`config.mk`:
```
export PLATFORM = asap7
export DESIGN_NAME = led_run_ctrl
export DESIGN_NICKNAME = d
export VERILOG_FILES = /design/src/rtl/led_run_ctrl.sv
export SDC_FILE = /design/constraint.sdc
export NUM_CORES = 1
export LEC_CHECK = 0
export ABC_AREA = 1
export BUFFER_PORTS_ARGS = -buffer_cell BUFx3_ASAP7_75t_R
export CAP_MARGIN = 0
export CORE_ASPECT_RATIO = 2
export CORE_MARGIN = 2.5
export CORE_UTILIZATION = 30
export CORNER = BC
export CTS_CLUSTER_DIAMETER = 5
export CTS_CLUSTER_SIZE = 10
export DETAILED_ROUTE_END_ITERATION = 10
export PLACE_DENSITY = 0.45
export SYNTH_ARGS = -nofsm -noshare
export SYNTH_HDL_FRONTEND = slang
export SYNTH_SLANG_ARGS = --single-unit
export TNS_END_PERCENT = 50
```
`constraint.sdc`:
```
# times in ps, capacitances in fF
create_clock -name clk -period 230 [get_ports clk]
set_input_delay 23 -clock clk [delete_from_list [all_inputs] [get_ports clk]]
set_output_delay 23 -clock clk [all_outputs]
set_load 2 [all_outputs]
```
`src/rtl/led_run_ctrl.sv`:
```
// Step/direction sequencer for the 4-bit LED runner: prescaled step strobe,
// left/right bounce of STEPS steps each way, repeated for LAPS laps.
module led_run_ctrl #(
    parameter int DIV   = 25_000_000,
    parameter int DIV_W = 25,
    parameter int STEPS = 4,
    parameter int LAPS  = 3
) (
    input  logic       clk,
    input  logic       rst,
    input  logic       start_i,
    input  logic       stop_i,
    input  logic       pause_i,
    output logic       step_o,
    output logic       mode_o,
    output logic       busy_o,
    output logic       lap_o,
    output logic       done_o,
    output logic [7:0] lap_cnt_o
);

    typedef enum logic [1:0] {IDLE, LEFT, RIGHT, DONE} state_t;

    localparam logic [DIV_W-1:0] DIV_LAST    = DIV_W'(DIV - 1);
    localparam logic [7:0]       STEP_LAST   = 8'(STEPS - 1);
    localparam logic [7:0]       LAP_TARGET  = 8'(LAPS);
    localparam bit               RUN_FOREVER = (LAPS == 0);

    state_t           state, state_nxt;
    logic [DIV_W-1:0] div_cnt, div_nxt;
    logic [7:0]       step_cnt, step_nxt;
    logic [7:0]       lap_nxt;
    logic             step_nxt_o, lap_nxt_o, done_nxt_o;

    always_comb begin
        state_nxt  = state;
        div_nxt    = div_cnt;
        step_nxt   = step_cnt;
        lap_nxt    = lap_cnt_o;
        step_nxt_o = 1'b0;
        lap_nxt_o  = 1'b0;
        done_nxt_o = 1'b0;

        case (state)
            IDLE: begin
                if (start_i) begin
                    state_nxt = LEFT;
                    div_nxt   = '0;
                    step_nxt  = '0;
                    lap_nxt   = '0;
                end
            end
            LEFT, RIGHT: begin
                if (!pause_i) begin
                    if (div_cnt == DIV_LAST) begin
                        div_nxt    = '0;
                        step_nxt_o = 1'b1;
                    end else begin
                        div_nxt = div_cnt + 1'b1;
                    end
                end
                // A strobe already on the output has moved the runner, so it is
                // always accounted for, even if pause rose during that cycle.
                if (step_o) begin
                    if (step_cnt == STEP_LAST) begin
                        step_nxt = '0;
                        if (state == LEFT) begin
                            state_nxt = RIGHT;
                        end else begin
                            lap_nxt   = lap_cnt_o + 8'd1;
                            lap_nxt_o = 1'b1;
                            if (!RUN_FOREVER && lap_nxt == LAP_TARGET) begin
                                state_nxt = DONE;
                            end else begin
                                state_nxt = LEFT;
                            end
                        end
                    end else begin
                        step_nxt = step_cnt + 8'd1;
                    end
                end
            end
            DONE: begin
                done_nxt_o = 1'b1;
                state_nxt  = IDLE;
            end
            default: state_nxt = IDLE;
        endcase

        if (stop_i) begin
            state_nxt  = IDLE;
            lap_nxt    = lap_cnt_o;
            step_nxt_o = 1'b0;
            lap_nxt_o  = 1'b0;
            done_nxt_o = 1'b0;
        end
    end

    always_ff @(posedge clk) begin
        if (rst) begin
            state     <= IDLE;
            div_cnt   <= '0;
            step_cnt  <= '0;
            step_o    <= 1'b0;
            mode_o    <= 1'b0;
            busy_o    <= 1'b0;
            lap_o     <= 1'b0;
            done_o    <= 1'b0;
            lap_cnt_o <= '0;
        end else begin
            state     <= state_nxt;
            div_cnt   <= div_nxt;
            step_cnt  <= step_nxt;
            step_o    <= step_nxt_o;
            mode_o    <= (state_nxt == RIGHT);
            busy_o    <= (state_nxt == LEFT) || (state_nxt == RIGHT);
            lap_o     <= lap_nxt_o;
            done_o    <= done_nxt_o;
            lap_cnt_o <= lap_nxt;
        end
    end

endmodule
```
== Word-level counts from Yosys, hierarchy flattened ==
Index checks and enable logic that the tools add are counted.
Word-level totals
  memories kept: 0
  logic and storage cells: 61
  memory bits (read-only): 0
  register bits: 48
  output and inout port bits: 13
  latch bits: 0
  memory bits (writable): 0
  input port bits: 5
Cells by class
  shift operators: 0
  muxes and demuxes: 22
  multiply operators: 0
  equal/unequal tests: 13
  bitwise operators: 4
  divide/modulo/power cells: 0
  reductions and logical operators: 10
  add/sub/neg operators: 3
  magnitude comparators: 0
Operators with widths (count)
  two-way mux 25 bit: 3
  one-hot mux 25 bit (2 select lines): 1
  two-way mux 8 bit: 6
  one-hot mux 8 bit (2 select lines): 2
  adder 25 x 1 -> 25 bit (second input constant): 1
  equality test 25 bit (second input constant): 1
  adder 8 x 1 -> 8 bit (second input constant): 2
  equality test 8 x 2 -> 1 bit (second input constant): 2
  two-way mux 2 bit: 6
  inequality test 2 bit (second input constant): 5
  equality test 2 bit (second input constant): 3
  one-hot mux 2 bit (3 select lines): 1
  AND reduction 3 bit: 2
  AND reduction 6 bit: 1
  OR reduction 5 bit: 1
  equality test 2 x 1 -> 1 bit (second input constant): 2
  NOT 1 bit: 4
  OR reduction 2 bit: 2
  OR reduction 4 bit: 1
  two-way mux 1 bit: 3
  zero test 2 bit: 1
  nonzero test 2 bit: 1
  logical OR 1 bit: 1

== Depth between registers and ports, before layout ==
Gate-level depths: netlist of run 1.
  depth in word-level cells: 10
  gate-level depth with buffers: 11
  gate-level depth less buffers: 10

== Least setup slack after synthesis of run 1 ==
No wires, ideal clock.
  path type: register to register
  from: reg lap_cnt_o[0]
  to: reg busy_o
  path buffers: 0
  cell stages (with the launch flop): 11
  setup slack: 27.4 ps
  arrival time: 187.2 ps
  clock period less this slack: 202.6 ps
  setup time: 15.4 ps
  required time: 214.6 ps
  cell sequence: DFFHQNx1 NOR2x1 NAND2x1 NOR2x1 OAI21x1 INVx1 NAND2x1 OAI21x1 AOI21x1 OAI21x1 NAND2x1
On the way
  cells in the longest elaborated chain, start to end: 10
  elaborated cells on any way between the ends: 11
  classes of those cells: 1 x add/sub; 3 x eq/ne; 6 x mux; 1 x reduce/logical
Ends and longest elaborated chain
  from (decl): RTL line 19  | output logic [7:0] lap_cnt_o
  from (signal assigned): RTL line 119  | lap_cnt_o <= lap_nxt;
  adder 8 x 1 -> 8 bit *: RTL line 70  | lap_nxt = lap_cnt_o + 8'd1;
  equality test 8 x 2 -> 1 bit *: RTL line 72  | if (!RUN_FOREVER && lap_nxt == LAP_TARGET) begin
  two-way mux 2 bit *: RTL line 72
  two-way mux 2 bit *: RTL line 67  | if (state == LEFT) begin
  two-way mux 2 bit *: RTL line 65  | if (step_cnt == STEP_LAST) begin
  two-way mux 2 bit *: RTL line 64  | if (step_o) begin
  one-hot mux 2 bit (3 select lines) *: RTL line 44  | case (state)
  two-way mux 2 bit *: RTL line 90  | if (stop_i) begin
  equality test 2 x 1 -> 1 bit / equality test 2 bit (equally long branches): RTL line 116  | busy_o <= (state_nxt == LEFT) || (state_nxt == RIGHT);
  logical OR 1 bit *: RTL line 116
  to (signal assigned): RTL line 116
  to (decl): RTL line 16  | output logic busy_o,
Every way passes the cells marked *; elsewhere a longest branch is shown, timed or not.
A chain may end at the register's enable or synchronous reset.

== Final worst setup path of run 1 ==
  from: reg state[0]
  to: reg step_cnt[3]
On the way
  cells in the longest elaborated chain, start to end: 4
  elaborated cells on any way between the ends: 9
  classes of those cells: 4 x eq/ne; 1 x mux; 4 x reduce/logical
Ends and longest elaborated chain
  from (decl): RTL line 29  | state_t state, state_nxt;
  from (signal assigned): RTL line 111  | state <= state_nxt;
  equality test 2 x 1 -> 1 bit / equality test 2 bit (equally long branches): RTL line 44
  OR reduction 2 bit: RTL line 44
  inequality test 2 bit (no line) / nonzero test 2 bit (equally long branches)
  AND reduction 3 bit (no line)
  to (signal assigned): RTL line 113  | step_cnt <= step_nxt;
  to (decl): RTL line 31  | logic [7:0] step_cnt, step_nxt;
Parallel ways exist; a longest one is shown, timed or not.

==> results of run 1 <==
-- cell families (layout without fill, tap and decap cells) --
logic type | after synthesis | in the layout | share of synthesized area, %
simple gates | 162 | 162 | 36.9
buf+inv | 76 | 107 | 9.39
compound gates | 70 | 70 | 18.6
flops | 48 | 48 | 32.4
xor+xnor | 7 | 7 | 2.64
-- power by group through the flow --
stage          Clock (uW)  Sequential (uW)  Combinational (uW)
2_1_floorplan           0              328                39.4
3_3_place_gp            0              328                47.7
3_5_place_dp            0              328                47.8
4_1_cts               297              315                49.1
5_1_grt               307              315                50.9
6_report              291              315                48.2
-- flip-flops by register name (all words and copies together) (netlist names) --
name / cells
div_cnt: 25
lap_cnt_o: 8
step_cnt: 8
state: 2
busy_o: 1
done_o: 1
lap_o: 1
mode_o: 1
step_o: 1
-- what timing repair did --
| action | 4_1_cts | 5_1_grt |
|---|---|---|
| setup buffers | 0 | 0 |
| hold buffers | 3 | 0 |
| hold endpoints to repair | 8 | 0 |
-- placed cells by master, fill, tap and decap left out, drive strengths merged, types with 13 or more instances in the layout --
cell type   n
AND2       17
AND3       32
AO21       13
AOI21      21
BUF        42
DFFHQN     48
INV        65
NAND2      27
NOR2       49
OAI21      16
-- metal layers --
metal | vias up | GRT usage (%)
M1 | 1237 | -
M2 | 1561 | 6.46
M3 | 62 | 10.0
M5 | 0 | 1.15
M4 | 9 | 0.956
M6 | 0 | 0
M7 | - | 0
-- stage by stage --
stage	hold slack (ps)	util (%)	cell area, sq um	setup WS (ps)	instances
detailed placement	39.3	34.3	48.4	12.1	507
floorplan	26.2	-	43.2	27.4	363
CTS	3.89	35.6	50.2	14.8	518
global route	4.45	35.6	50.2	6.55	518
finish	4.80	35.6	50.2	15.0	518
global placement	38.6	34.3	48.4	13.1	507
-- worst max-delay path: stages, from the launching register on --
cell      delay (ps)
DFFHQNx1          56
XNOR2x1           27
BUFx6f            22
INVx2             12
AO21x1            24
AND2x2            22
AND3x1            14
INVx1             10
AND3x1            18
-- cell type report --
cell class	count	area (sq um)	area share (%)
clock buffers	8	1.50	2.99
inverters	65	2.95	5.87
multi-input cells	239	25.1	50.1
flip-flops and latches	48	14.0	27.9
well taps	124	3.62	7.21
repair buffers	34	2.99	5.96
-- worst max path at each step --
stage                 start          end  slack (ps)  cells past startpoint
3_3_place_gp       state[0]  step_cnt[3]          13                      8
5_1_grt            state[0]  step_cnt[3]           7                      8
2_1_floorplan  lap_cnt_o[0]       busy_o          27                     10
3_5_place_dp       state[0]  step_cnt[3]          12                      8
6_report           state[0]  step_cnt[3]          15                      8
4_1_cts            state[0]  step_cnt[3]          15                      8
==> results.txt, run 1 <==
* Result of the run: finished, final reports clean
- Counting the buffers created by CTS gives 5.
- Counting every net in the synthesized netlist gives 368.
- Setup repair after global routing missed its margin: false
- Part of the cycle the worst path needs: 93.5%
- Clock tree from TritonCTS: done
- In this run the power density over the cells is 13000 nW/um^2.
- Sequential share of power: around 48%
- Max-slew violation total from the final report: 0
- Minimum setup slack among reg-to-reg paths: 15 ps
- Global routing used 3.92% of the available tracks across all layers.
* Clock latency reported for the late side of the worst-skew pair: 45 ps
- Maximum frequency from static timing analysis: ~4.7 GHz
* Share of flip-flops with an asynchronous set or reset: 0%
* Vias per std cell: ~5.5
- Final setup violation count: 0
* Most numerous cell types in the synthesized netlist: 61 x INVx1, 49 x NOR2x1, 48 x DFFHQNx1, 32 x AND3x1, 26 x NAND2x1
- Entering global routing, the biggest net connects 19 pins.
* Number of placement rows: a little over 60
- In this run the worst path has a maximum fanout of 12.
- Combinational logic burns 7.4% of the power.
- Global-route wire length before repair: 1470 um
- In this run the top signal layer used is M5.
* Depth of the worst register-to-register path: 8
* Syn Area/Cell: 0.119 sq um
* Detail Route Antenna Nets: 0
* Quantity of gates resized following cts: 0
- Vias in the first global route: 2893
* Cell internal power dissipation: 508 uW
* Library cell with the largest summed area after synthesis: DFFHQNx1
- Min-Delay Endpoint: div_cnt[23]
- Worst hold start: rst
- Length of routed M4 wiring: 36 um
* NumNets Final: between 300 and 400
- At the worst endpoint, the arrival time is 253 ps.
- Top-Level Pins: 18
- In this run the cell area of the synthesized design comes to 43.2 sq um.
- The worst-case IR drop observed on VDD is 4.04 mV.
- Root Driver: BUFx4
- Dominant cell by count in the synthesized netlist: INVx1
* Wirelength, routed: between 900 and 1000 um
- Number of vias in the routed layout: 2869
- STA classifies the critical path endpoint as a flip-flop.
- Drt pass-1 iters: 2
* Fraction of power consumed by the clock network: 44.5%
- CTS saw 48 sinks.
- Dividing the detail-routed wire length by the instance count gives about 1.8 um.
- For this run the aggregate overflow at the end of global routing stands at 0.
- From synthesis to final layout, the design area changed by 16.2%.
- The tightest min-delay check is of the input pin to flip-flop type.
* Layout fillers: roughly 750
- Antenna Diode Count: 0
* Total negative setup slack: 0 ps
- Number of instances in the synthesized netlist: 363
- Netlist cell types: 30
- Startpoint Class: flip-flop
- The final hold violation count came to 0.
- Post-synth top area share: 32.4%
- Post-layout minimum cycle time: about 220 ps
- Leakage: between 0.02 and 0.03 uW
- Routability Congestion: 0.549
* H-tree level count: 2
- In the final layout, the share of cells above drive strength 1 is 22.1%.
* Clock Tree Buf Depth: 2
* Sw Share: 22.3%
- Counting instances, the worst hold path has a depth of 3.
- The worst register-to-register path begins at state[0].
- Final worst clock skew: 3.23 ps
- Drt first-iter violations: 30
* Top FF cell, synth: DFFHQNx1
- Headroom to the max-slew limit came out at 83.9%.
- Sequential elements use 32.4% of the synthesized area.
- Port buffering added 17 buffers.
- By area the synthesized netlist is led by DFFHQNx1 32%, NOR2x1 9.9%, AND3x1 6.5%.
- In this run the critical register-to-register path is captured at step_cnt[3].
- For this run, the number of Yosys warnings is 1.
- Core Area: 141 sq um
* Measured slew at the worst slew-check pin: 51.4 ps
* Die outline width: approximately 13 um
- The die covers 296 sq um.
* Starting Density: 30.6%
- Residual DRC: 0
- Data on the critical path is required at its endpoint by 268 ps.
- Number of storage elements in the synthesis netlist: 48
* Setup Crit Path Kind: flip-flop to flip-flop
* Die height: 22.0 um
- Detailed placement finished with a half-perimeter wire length of 778 um.
- Reg clk slew, reported paths: 22 ps
* Total M3 wirelength after detailed routing: 567 um
* Number of violations of the max-capacitance limit: 0
* Total power of the final layout: ~650 uW
* Sw power: 146 uW
* Post-route M2 wirelength: a little over 300 um
Note: power is estimated with default switching activity, not from simulation.
==> run 2, diff against run 1 <==
GPL_TIMING_DRIVEN = 0   (was default)
SKIP_CTS_REPAIR_TIMING = 1   (was default)
==> run 2 against run 1 <==
Non-clock buffer count fell by 4. Wire length is 1.1% lower. Sequential cell count unchanged. Clock skew up 0.33 ps. Design area fell by 1.0%. Register-to-register slack worse by 4 ps. Critical path depth increased by 2. Total power shrank 4.8%. Critical path type unchanged. Largest cell class unchanged. Highest routed layer unchanged.
==> results.txt, run 2 (same netlist as run 1, synthesis figures left out) <==
- The number of DRC markers in iteration 0 is 37 (+23%).
* Leakage: 0.0289 uW (-2.8%)
- The largest buffer count on any clock path is 2 (unchanged).
- The final setup violation count came to 0 (unchanged).
- Final worst clock skew: 3.56 ps (+0.330 ps)
- Part of the cycle the worst path needs: 95.3% (+1.8 points)
- The worst IR drop on VDD was 5.54 mV (+37%).
- Count of input and output buffers: 16 (-1)
- STA classifies the critical path startpoint as a flip-flop.
- The worst setup path is captured at a flip-flop.
* Startpoint of the worst register-to-register path: lap_cnt_o[0]
- The number of vias per cell came to 5.65 (+1.9%).
* Endpoints failing hold: 0 (unchanged)
* Max-slew violation total from the final report: 0 (unchanged)
- The critical path arrival is 256 ps (+3 ps).
- The worst hold slack came to 6.56 ps (+1.76 ps).
- Commonest cells after routing, fill and taps aside: 61 x INVx1, 49 x NOR2x1, 48 x DFFHQNx1
- The path with the worst hold slack has its endpoint at busy_o.
- Measured slew at the worst slew-check pin: 68.3 ps (+16.9 ps)
- Detail Route Antenna Nets: 0 (unchanged)
- Global-route wire length before repair: 1440 um (-2.0%)
* Clock tree from TritonCTS: done
- The flip-flop count of the largest register, all copies and words added came to 25 (unchanged).
- DP Wirelength: 747 um (-3.9%)
- In this run the most critical hold path is launched from stop_i.
* H-tree level count: 2 (unchanged)
* Wirelength, routed: 919 um (-1.1%)
- The count of max-cap constraint violations was 0 (unchanged).
- The internal reg-to-reg setup slack is 11 ps (-4 ps).
* Worst-case setup slack after placement: 11.6 ps (-0.567 ps)
- The number of clock buffers inserted by TritonCTS is 5 (unchanged).
- Tightest slew margin relative to the limit: 78.6% (-5.3 points)
* Largest fanout on the critical path: 6 (-6)
- Worst flop-to-flop path endpoint: busy_o
- The final critical delay including setup and external delays was 219 ps (+4.15 ps).
- The average routed wire per standard cell is 1.79 um (-0.31%).
- Number of placement rows: 62 (unchanged)
* Total negative setup slack: 0 ps (unchanged)
* Hold Path Depth: 4 (+1)
* Root Driver: BUFx4
* Largest register by flop count: div_cnt
- The final cell count without fillers is 514 (-0.77%).
- The clock-pin slew of the registers on the worst-case setup and hold paths came to 23 ps (about the same).
- The effective utilization at floorplan came to 30.6% (unchanged).
- Setup repair after global routing left no endpoint under its margin.
* Routability Congestion: 0.523 (-4.8%)
- The layout net count was 394 (-1.0%).
* Result of the run: finished, final reports clean
* Share of final-layout standard cells stronger than drive strength 1: 21.3% (-0.80 points)
- Die footprint: 296 sq um (unchanged)
- Layout overhead on the synthesized area: 15.0%
- Maximum number of pins on one net before global-route repair: 16 (-3)
* Die height: 22.0 um (unchanged)
- Maximum frequency from static timing analysis: 4.56 GHz (-1.9%)
* Setup slack of the critical path after layout: 10.8 ps (-4.15 ps)
- Registers with the most flip-flops: div_cnt: 25 flops, lap_cnt_o: 8 flops, step_cnt: 8 flops
* Die outline width: 13.5 um (unchanged)
- The via count of the first global-routing pass was 2830 (-2.2%).
- Clock latency reported for the late side of the worst-skew pair: 45 ps (about the same)
- The number of optimization iterations in the first detailed-route pass is 2 (unchanged).
- The overall overflow remaining after global route was 0 (unchanged).
- Most frequent standard cell in the layout excluding fill and tap cells: INVx1
- Placed cell count: 503 (-0.79%)
- The final cell utilization of the core is 35.2% (-0.36 points).
- Antenna Diode Count: 0 (unchanged)
- The area inside the core boundary came to 141 sq um (unchanged).
* Depth of the worst register-to-register path: 10 (+2)
- The required time at the endpoint of the critical path came to 267 ps (about the same).
* GRT Overall Usage: 3.87% (-0.054 points)
* Total clock sinks: 48 (unchanged)
- Power density of the placed cells: 12500 nW/um^2 (-3.8%)
* Path category of the worst min-delay check: input pin to flip-flop
- The count of fill cells added during filler insertion is 734 (-1.9%).
* Number of vias in the routed layout: 2902 (+1.2%)
- The number of top-level pins is 18 (unchanged).
- Residual DRC: 0 (unchanged)
* Setup Crit Path Kind: flip-flop to flip-flop
run 2: layout make-up:
cell class	instances	area, sq um	area share (%)
well taps	124	3.62	7.28
plain buffers	11	1.11	2.23
clock buffers	7	1.18	2.38
clock inverters	1	0.0729	0.147
repair buffers	19	1.62	3.26
multi-input cells	239	25.1	50.6
inverters	65	2.95	5.93
flip-flops and latches	48	14.0	28.2
run 2: through the flow:
stage	area, sq um	power, uW
finish	49.6	622
floorplan	43.2	367
detailed placement	48.2	377
global route	49.6	638
global placement	48.2	377
CTS	49.4	627
run 2: critical path: stages (launching register included):
cell,delay [ps]
DFFHQNx1,54
NOR2x1,34
NAND2x1,29
NOR2x1,17
OAI21x1,17
INVx1,9
NAND2x1,9
OAI21x1,9
AOI21x1,12
OAI21x1,9
NAND2x1,10
run 2: per-layer routing:
| metal | part of all wire, % | vias to the layer above | GRT usage, % | wire, um |
|---|---|---|---|---|
| M7 | 0 | - | 0 | 0 |
| M5 | 1.7 | 0 | 1.09 | 16 |
| M4 | 3.6 | 9 | 1.04 | 33 |
| M2 | 34 | 1602 | 6.66 | 316 |
| M1 | - | 1228 | - | - |
| M6 | 0 | 0 | 0 | 0 |
| M3 | 60 | 63 | 9.57 | 553 |
run 2: worst max-delay path by stage:
| stage | start | end | slack [ps] | cells after the start |
|---|---|---|---|---|
| 3_5_place_dp | lap_cnt_o[0] | busy_o | 12 | 10 |
| 3_3_place_gp | lap_cnt_o[0] | busy_o | 11 | 10 |
| 6_report | lap_cnt_o[0] | busy_o | 11 | 10 |
| 2_1_floorplan | lap_cnt_o[0] | busy_o | 27 | 10 |
| 4_1_cts | div_cnt[0] | div_cnt[21] | 11 | 10 |
| 5_1_grt | lap_cnt_o[0] | busy_o | 1 | 10 |
run 2: report_power, final:
part	total (uW)	switching [uW]	leakage (uW)	internal, uW
registers	315	1.12	0.00792	313
logic	49.9	33.0	0.0199	17.0
clock network	258	116	0.00111	142
total	622	150	0.0289	472
==> run 3, diff against run 2 <==
ABC_AREA = default   (was 1)
==> run 3 against run 2 <==
Cell count is 11% lower. Total power is 5.1% lower. Clock power shrank 7%. Fmax rose by 1.0%. Register-to-register slack better by 2 ps. Critical endpoint is now div_cnt[22]. Largest cell class unchanged. Largest power group unchanged.
==> results.txt, run 3 <==
- Die height: 21.2 um (-3.6%)
- Length of routed M4 wiring: 41 um (+24%)
- The worst IR drop on VDD was 3.32 mV (-40%).
- CP Data Required Time: 269 ps (+2 ps)
* Number of storage elements in the synthesis netlist: 48 (unchanged)
- Endpoints failing hold: 0 (unchanged)
- Antenna Diode Count: 0 (unchanged)
- Setup repair after global routing left no endpoint under its margin.
* Routed wire per std cell: 2.03 um (+13%)
* Core Area: 128 sq um (-9.1%)
- The routability congestion estimate from global placement was 0.539 (+3.2%).
- Library cell with the largest summed area after synthesis: DFFHQNx1
* Wirelength, routed: 926 um (+0.76%)
- Root Driver: BUFx4
* Most frequent standard cell in the layout excluding fill and tap cells: DFFHQNx1
- The internal cell power came to 443 uW (-6.2%).
- The overall overflow remaining after global route is 0 (unchanged).
* NumNets Final: 343 (-13%)
- The synthesized area divided by synthesized cell count was 0.125 sq um (+5.4%).
- Drt pass-1 iters: 3 (+1)
- div_cnt holds more flip-flops than any other register.
- Result of the run: finished, final reports clean
- Registers with the most flip-flops: div_cnt: 25 flops, lap_cnt_o: 8 flops, step_cnt: 8 flops
- Max-slew violation total from the final report: 0 (unchanged)
* Cell Area, Placed: 44.2 sq um (-8.3%)
* Final setup violation count: 0 (unchanged)
* Largest fanout on the critical path: 9 (+3)
* Total M3 wirelength after detailed routing: 565 um (+2.2%)
- The final-layout setup total negative slack is 0 ps (unchanged).
* Area of all placed cells without fillers: 45.4 sq um (-8.6%)
- Residual DRC: 0 (unchanged)
- The area of the die is 277 sq um (-6.4%).
- The count of nets left with antenna violations after detail routing is 0 (unchanged).
- The flip-flop count of the largest register, all copies and words added is 25 (unchanged).
- The total global-route track usage was 4.06% (+0.19 points).
- Post-synth top area share: 35.7% (+3.2 points)
- The async set-or-reset flop fraction in the synthesized netlist was 0% (unchanged).
- Seq/Total Area, Yosys: 35.7% (+3.2 points)
- The clock-pin slew of the registers on the worst-case setup and hold paths was 23 ps (about the same).
* Path category of the worst min-delay check: input pin to flip-flop
- The fraction of layout cells with a size suffix above 1 was 30.4% (+9.1 points).
- The via count of the first global-routing pass is 2780 (-1.8%).
- Startpoint Class: flip-flop
* Part of the cycle the worst path needs: 94.3% (-0.98 points)
* Most numerous cell types in the synthesized netlist: 48 x DFFHQNx1, 45 x INVx1, 23 x AND3x1, 18 x NOR2x1, 17 x OR3x1
- The number of placement rows was 59 (-4.8%).
* Tightest slew margin relative to the limit: 82.7% (+4.1 points)
- The clock skew after layout is 3.69 ps (+0.131 ps).
* Clock latency reported for the late side of the worst-skew pair: 46 ps (about the same)
- The unique cell type count in the Yosys netlist came to 33 (+10%).
- The critical path arrival came to 256 ps (about the same).
* Vias per std cell: 6.23 (+10%)
- Number of violations of the max-capacitance limit: 0 (unchanged)
- DP Wirelength: 734 um (-1.7%)
* Fraction of power consumed by the clock network: 40.4% (-1.0 points)
- The worst setup path is of the flip-flop to flip-flop kind.
- Combinational Power Share: 6.4% (-1.6 points)
- CP endpoint kind: flip-flop
- The number of clock buffers inserted by TritonCTS came to 5 (unchanged).
* Commonest cells after routing, fill and taps aside: 48 x DFFHQNx1, 45 x INVx1, 23 x AND3x1
- The number of clock sinks seen by CTS was 48 (unchanged).
- Sequential share of power: 53.1% (+2.5 points)
- Post-Syn Area: 39.2 sq um (-9.1%)
- Measured slew at the worst slew-check pin: 55.3 ps (-13.1 ps)
- Top FF cell, synth: DFFHQNx1
- Number of vias in the routed layout: 2847 (-1.9%)
- Post-route M2 wirelength: 300 um (-5.1%)
- The wire length of the first global-routing pass came to 1430 um (-0.28%).
* Syn nets: 318 (-14%)
* Die outline width: 13.1 um (-2.9%)
* H-tree level count: 2 (unchanged)
- Maximum frequency from static timing analysis: 4.61 GHz (+1.0%)
- Largest cells by area after synthesis: DFFHQNx1 36%, AND3x1 5.1%, INVx1 5.0%
- The switching share of power is 25.0% (+0.93 points).
- The number of instances in the synthesized netlist is 313 (-14%).
* Drt first-iter violations: 48 (+30%)
* Count of input and output buffers: 17 (+1)
- The largest buffer count on any clock path was 2 (unchanged).
- The total net switching power was 148 uW (-1.4%).
- Clock tree from TritonCTS: done
* YS warnings: 1 (unchanged)
- The number of top-level pins came to 18 (unchanged).
- Power density of the placed cells: 13000 nW/um^2 (+3.9%)
- Maximum number of pins on one net before global-route repair: 17 (+1)
* Starting Density: 30.6% (about the same)
* Leakage: 0.0273 uW (-5.7%)
- Post-layout minimum cycle time: 217 ps (-2.25 ps)
* Layout overhead on the synthesized area: 15.6%
- By instance count, the leading cell after synthesis is DFFHQNx1.
run 3: cell count changes after synthesis, moves of 8 or more:
| cell | before | now |
|---|---|---|
| OA21x2 | 8 | 16 |
| AND5x1 | 2 | 11 |
| NAND3x1 | 10 | 0 |
| NOR3x1 | 10 | 0 |
| NOR2x1 | 49 | 18 |
| AND3x1 | 32 | 23 |
| AOI21x1 | 21 | 8 |
| INVx1 | 61 | 45 |
| OR3x1 | 2 | 17 |
| NAND2x1 | 26 | 6 |
run 3: power by group through the flow:
| stage | Clock [uW] | Combinational (uW) | Sequential, uW |
|---|---|---|---|
| 2_1_floorplan | 0 | 28.6 | 327 |
| 3_3_place_gp | 0 | 38.1 | 327 |
| 3_5_place_dp | 0 | 38.0 | 327 |
| 4_1_cts | 245 | 38.1 | 314 |
| 5_1_grt | 252 | 40.1 | 314 |
| 6_report | 239 | 38.1 | 314 |
run 3: worst max-delay path, stage by stage, from the launching register on:
cell,delay [ps]
DFFHQNx1,52
OR3x1,34
NOR2x1,30
AND5x1,44
AND5x1,33
OA21x2,17
run 3: metal layers:
metal	up-vias	global-route usage, %	part of all wire [%]
M1	1174	-	-
M2	1575	6.80	32
M3	81	10.3	61
M4	17	0.895	4.4
M5	0	1.14	2.1
M6	0	0	0
M7	-	0	0
run 3: logic make-up (layout without fill, tap and decap cells):
| kind of cell | Yosys count | after routing | synth area share, % |
|---|---|---|---|
| AND/OR/NAND/NOR | 120 | 120 | 28.8 |
| AO/OA/AOI/OAI | 82 | 82 | 25.9 |
| XOR/XNOR | 4 | 4 | 1.64 |
| flip-flops | 48 | 48 | 35.7 |
| buffers and inverters | 59 | 85 | 7.95 |
run 3: through the flow:
step           total power, uW  instances  util [%]  setup WS (ps)  hold WS (ps)
4_1_cts                    597        456      35.3           12.9         -5.66
5_1_grt                    606        457      35.4           7.35         0.929
2_1_floorplan              355        313         -           27.9          27.6
3_3_place_gp               365        448      34.5           10.7          44.8
6_report                   591        457      35.4           13.1          1.54
3_5_place_dp               365        448      34.5           10.4          45.4
run 3: path summary, 6_finish.rpt:
check,from,to,slack (ps),cells after the start
setup / recovery,div_cnt[0],div_cnt[22],13,5
hold / removal,rst,state[1],2,3
setup reg to reg,div_cnt[0],div_cnt[22],13,5
hold reg to reg,div_cnt[2],div_cnt[2],46,2
run 3: final cells by class:
class	instances	area (sq um)
tap	118	3.44
fill	641	82.8
inverter	46	2.03
sequential	48	14.0
multi-input combinational	206	22.1
timing repair buffer	18	1.56
clock inverter	2	0.190
clock buffer	6	0.948
buffer	13	1.09
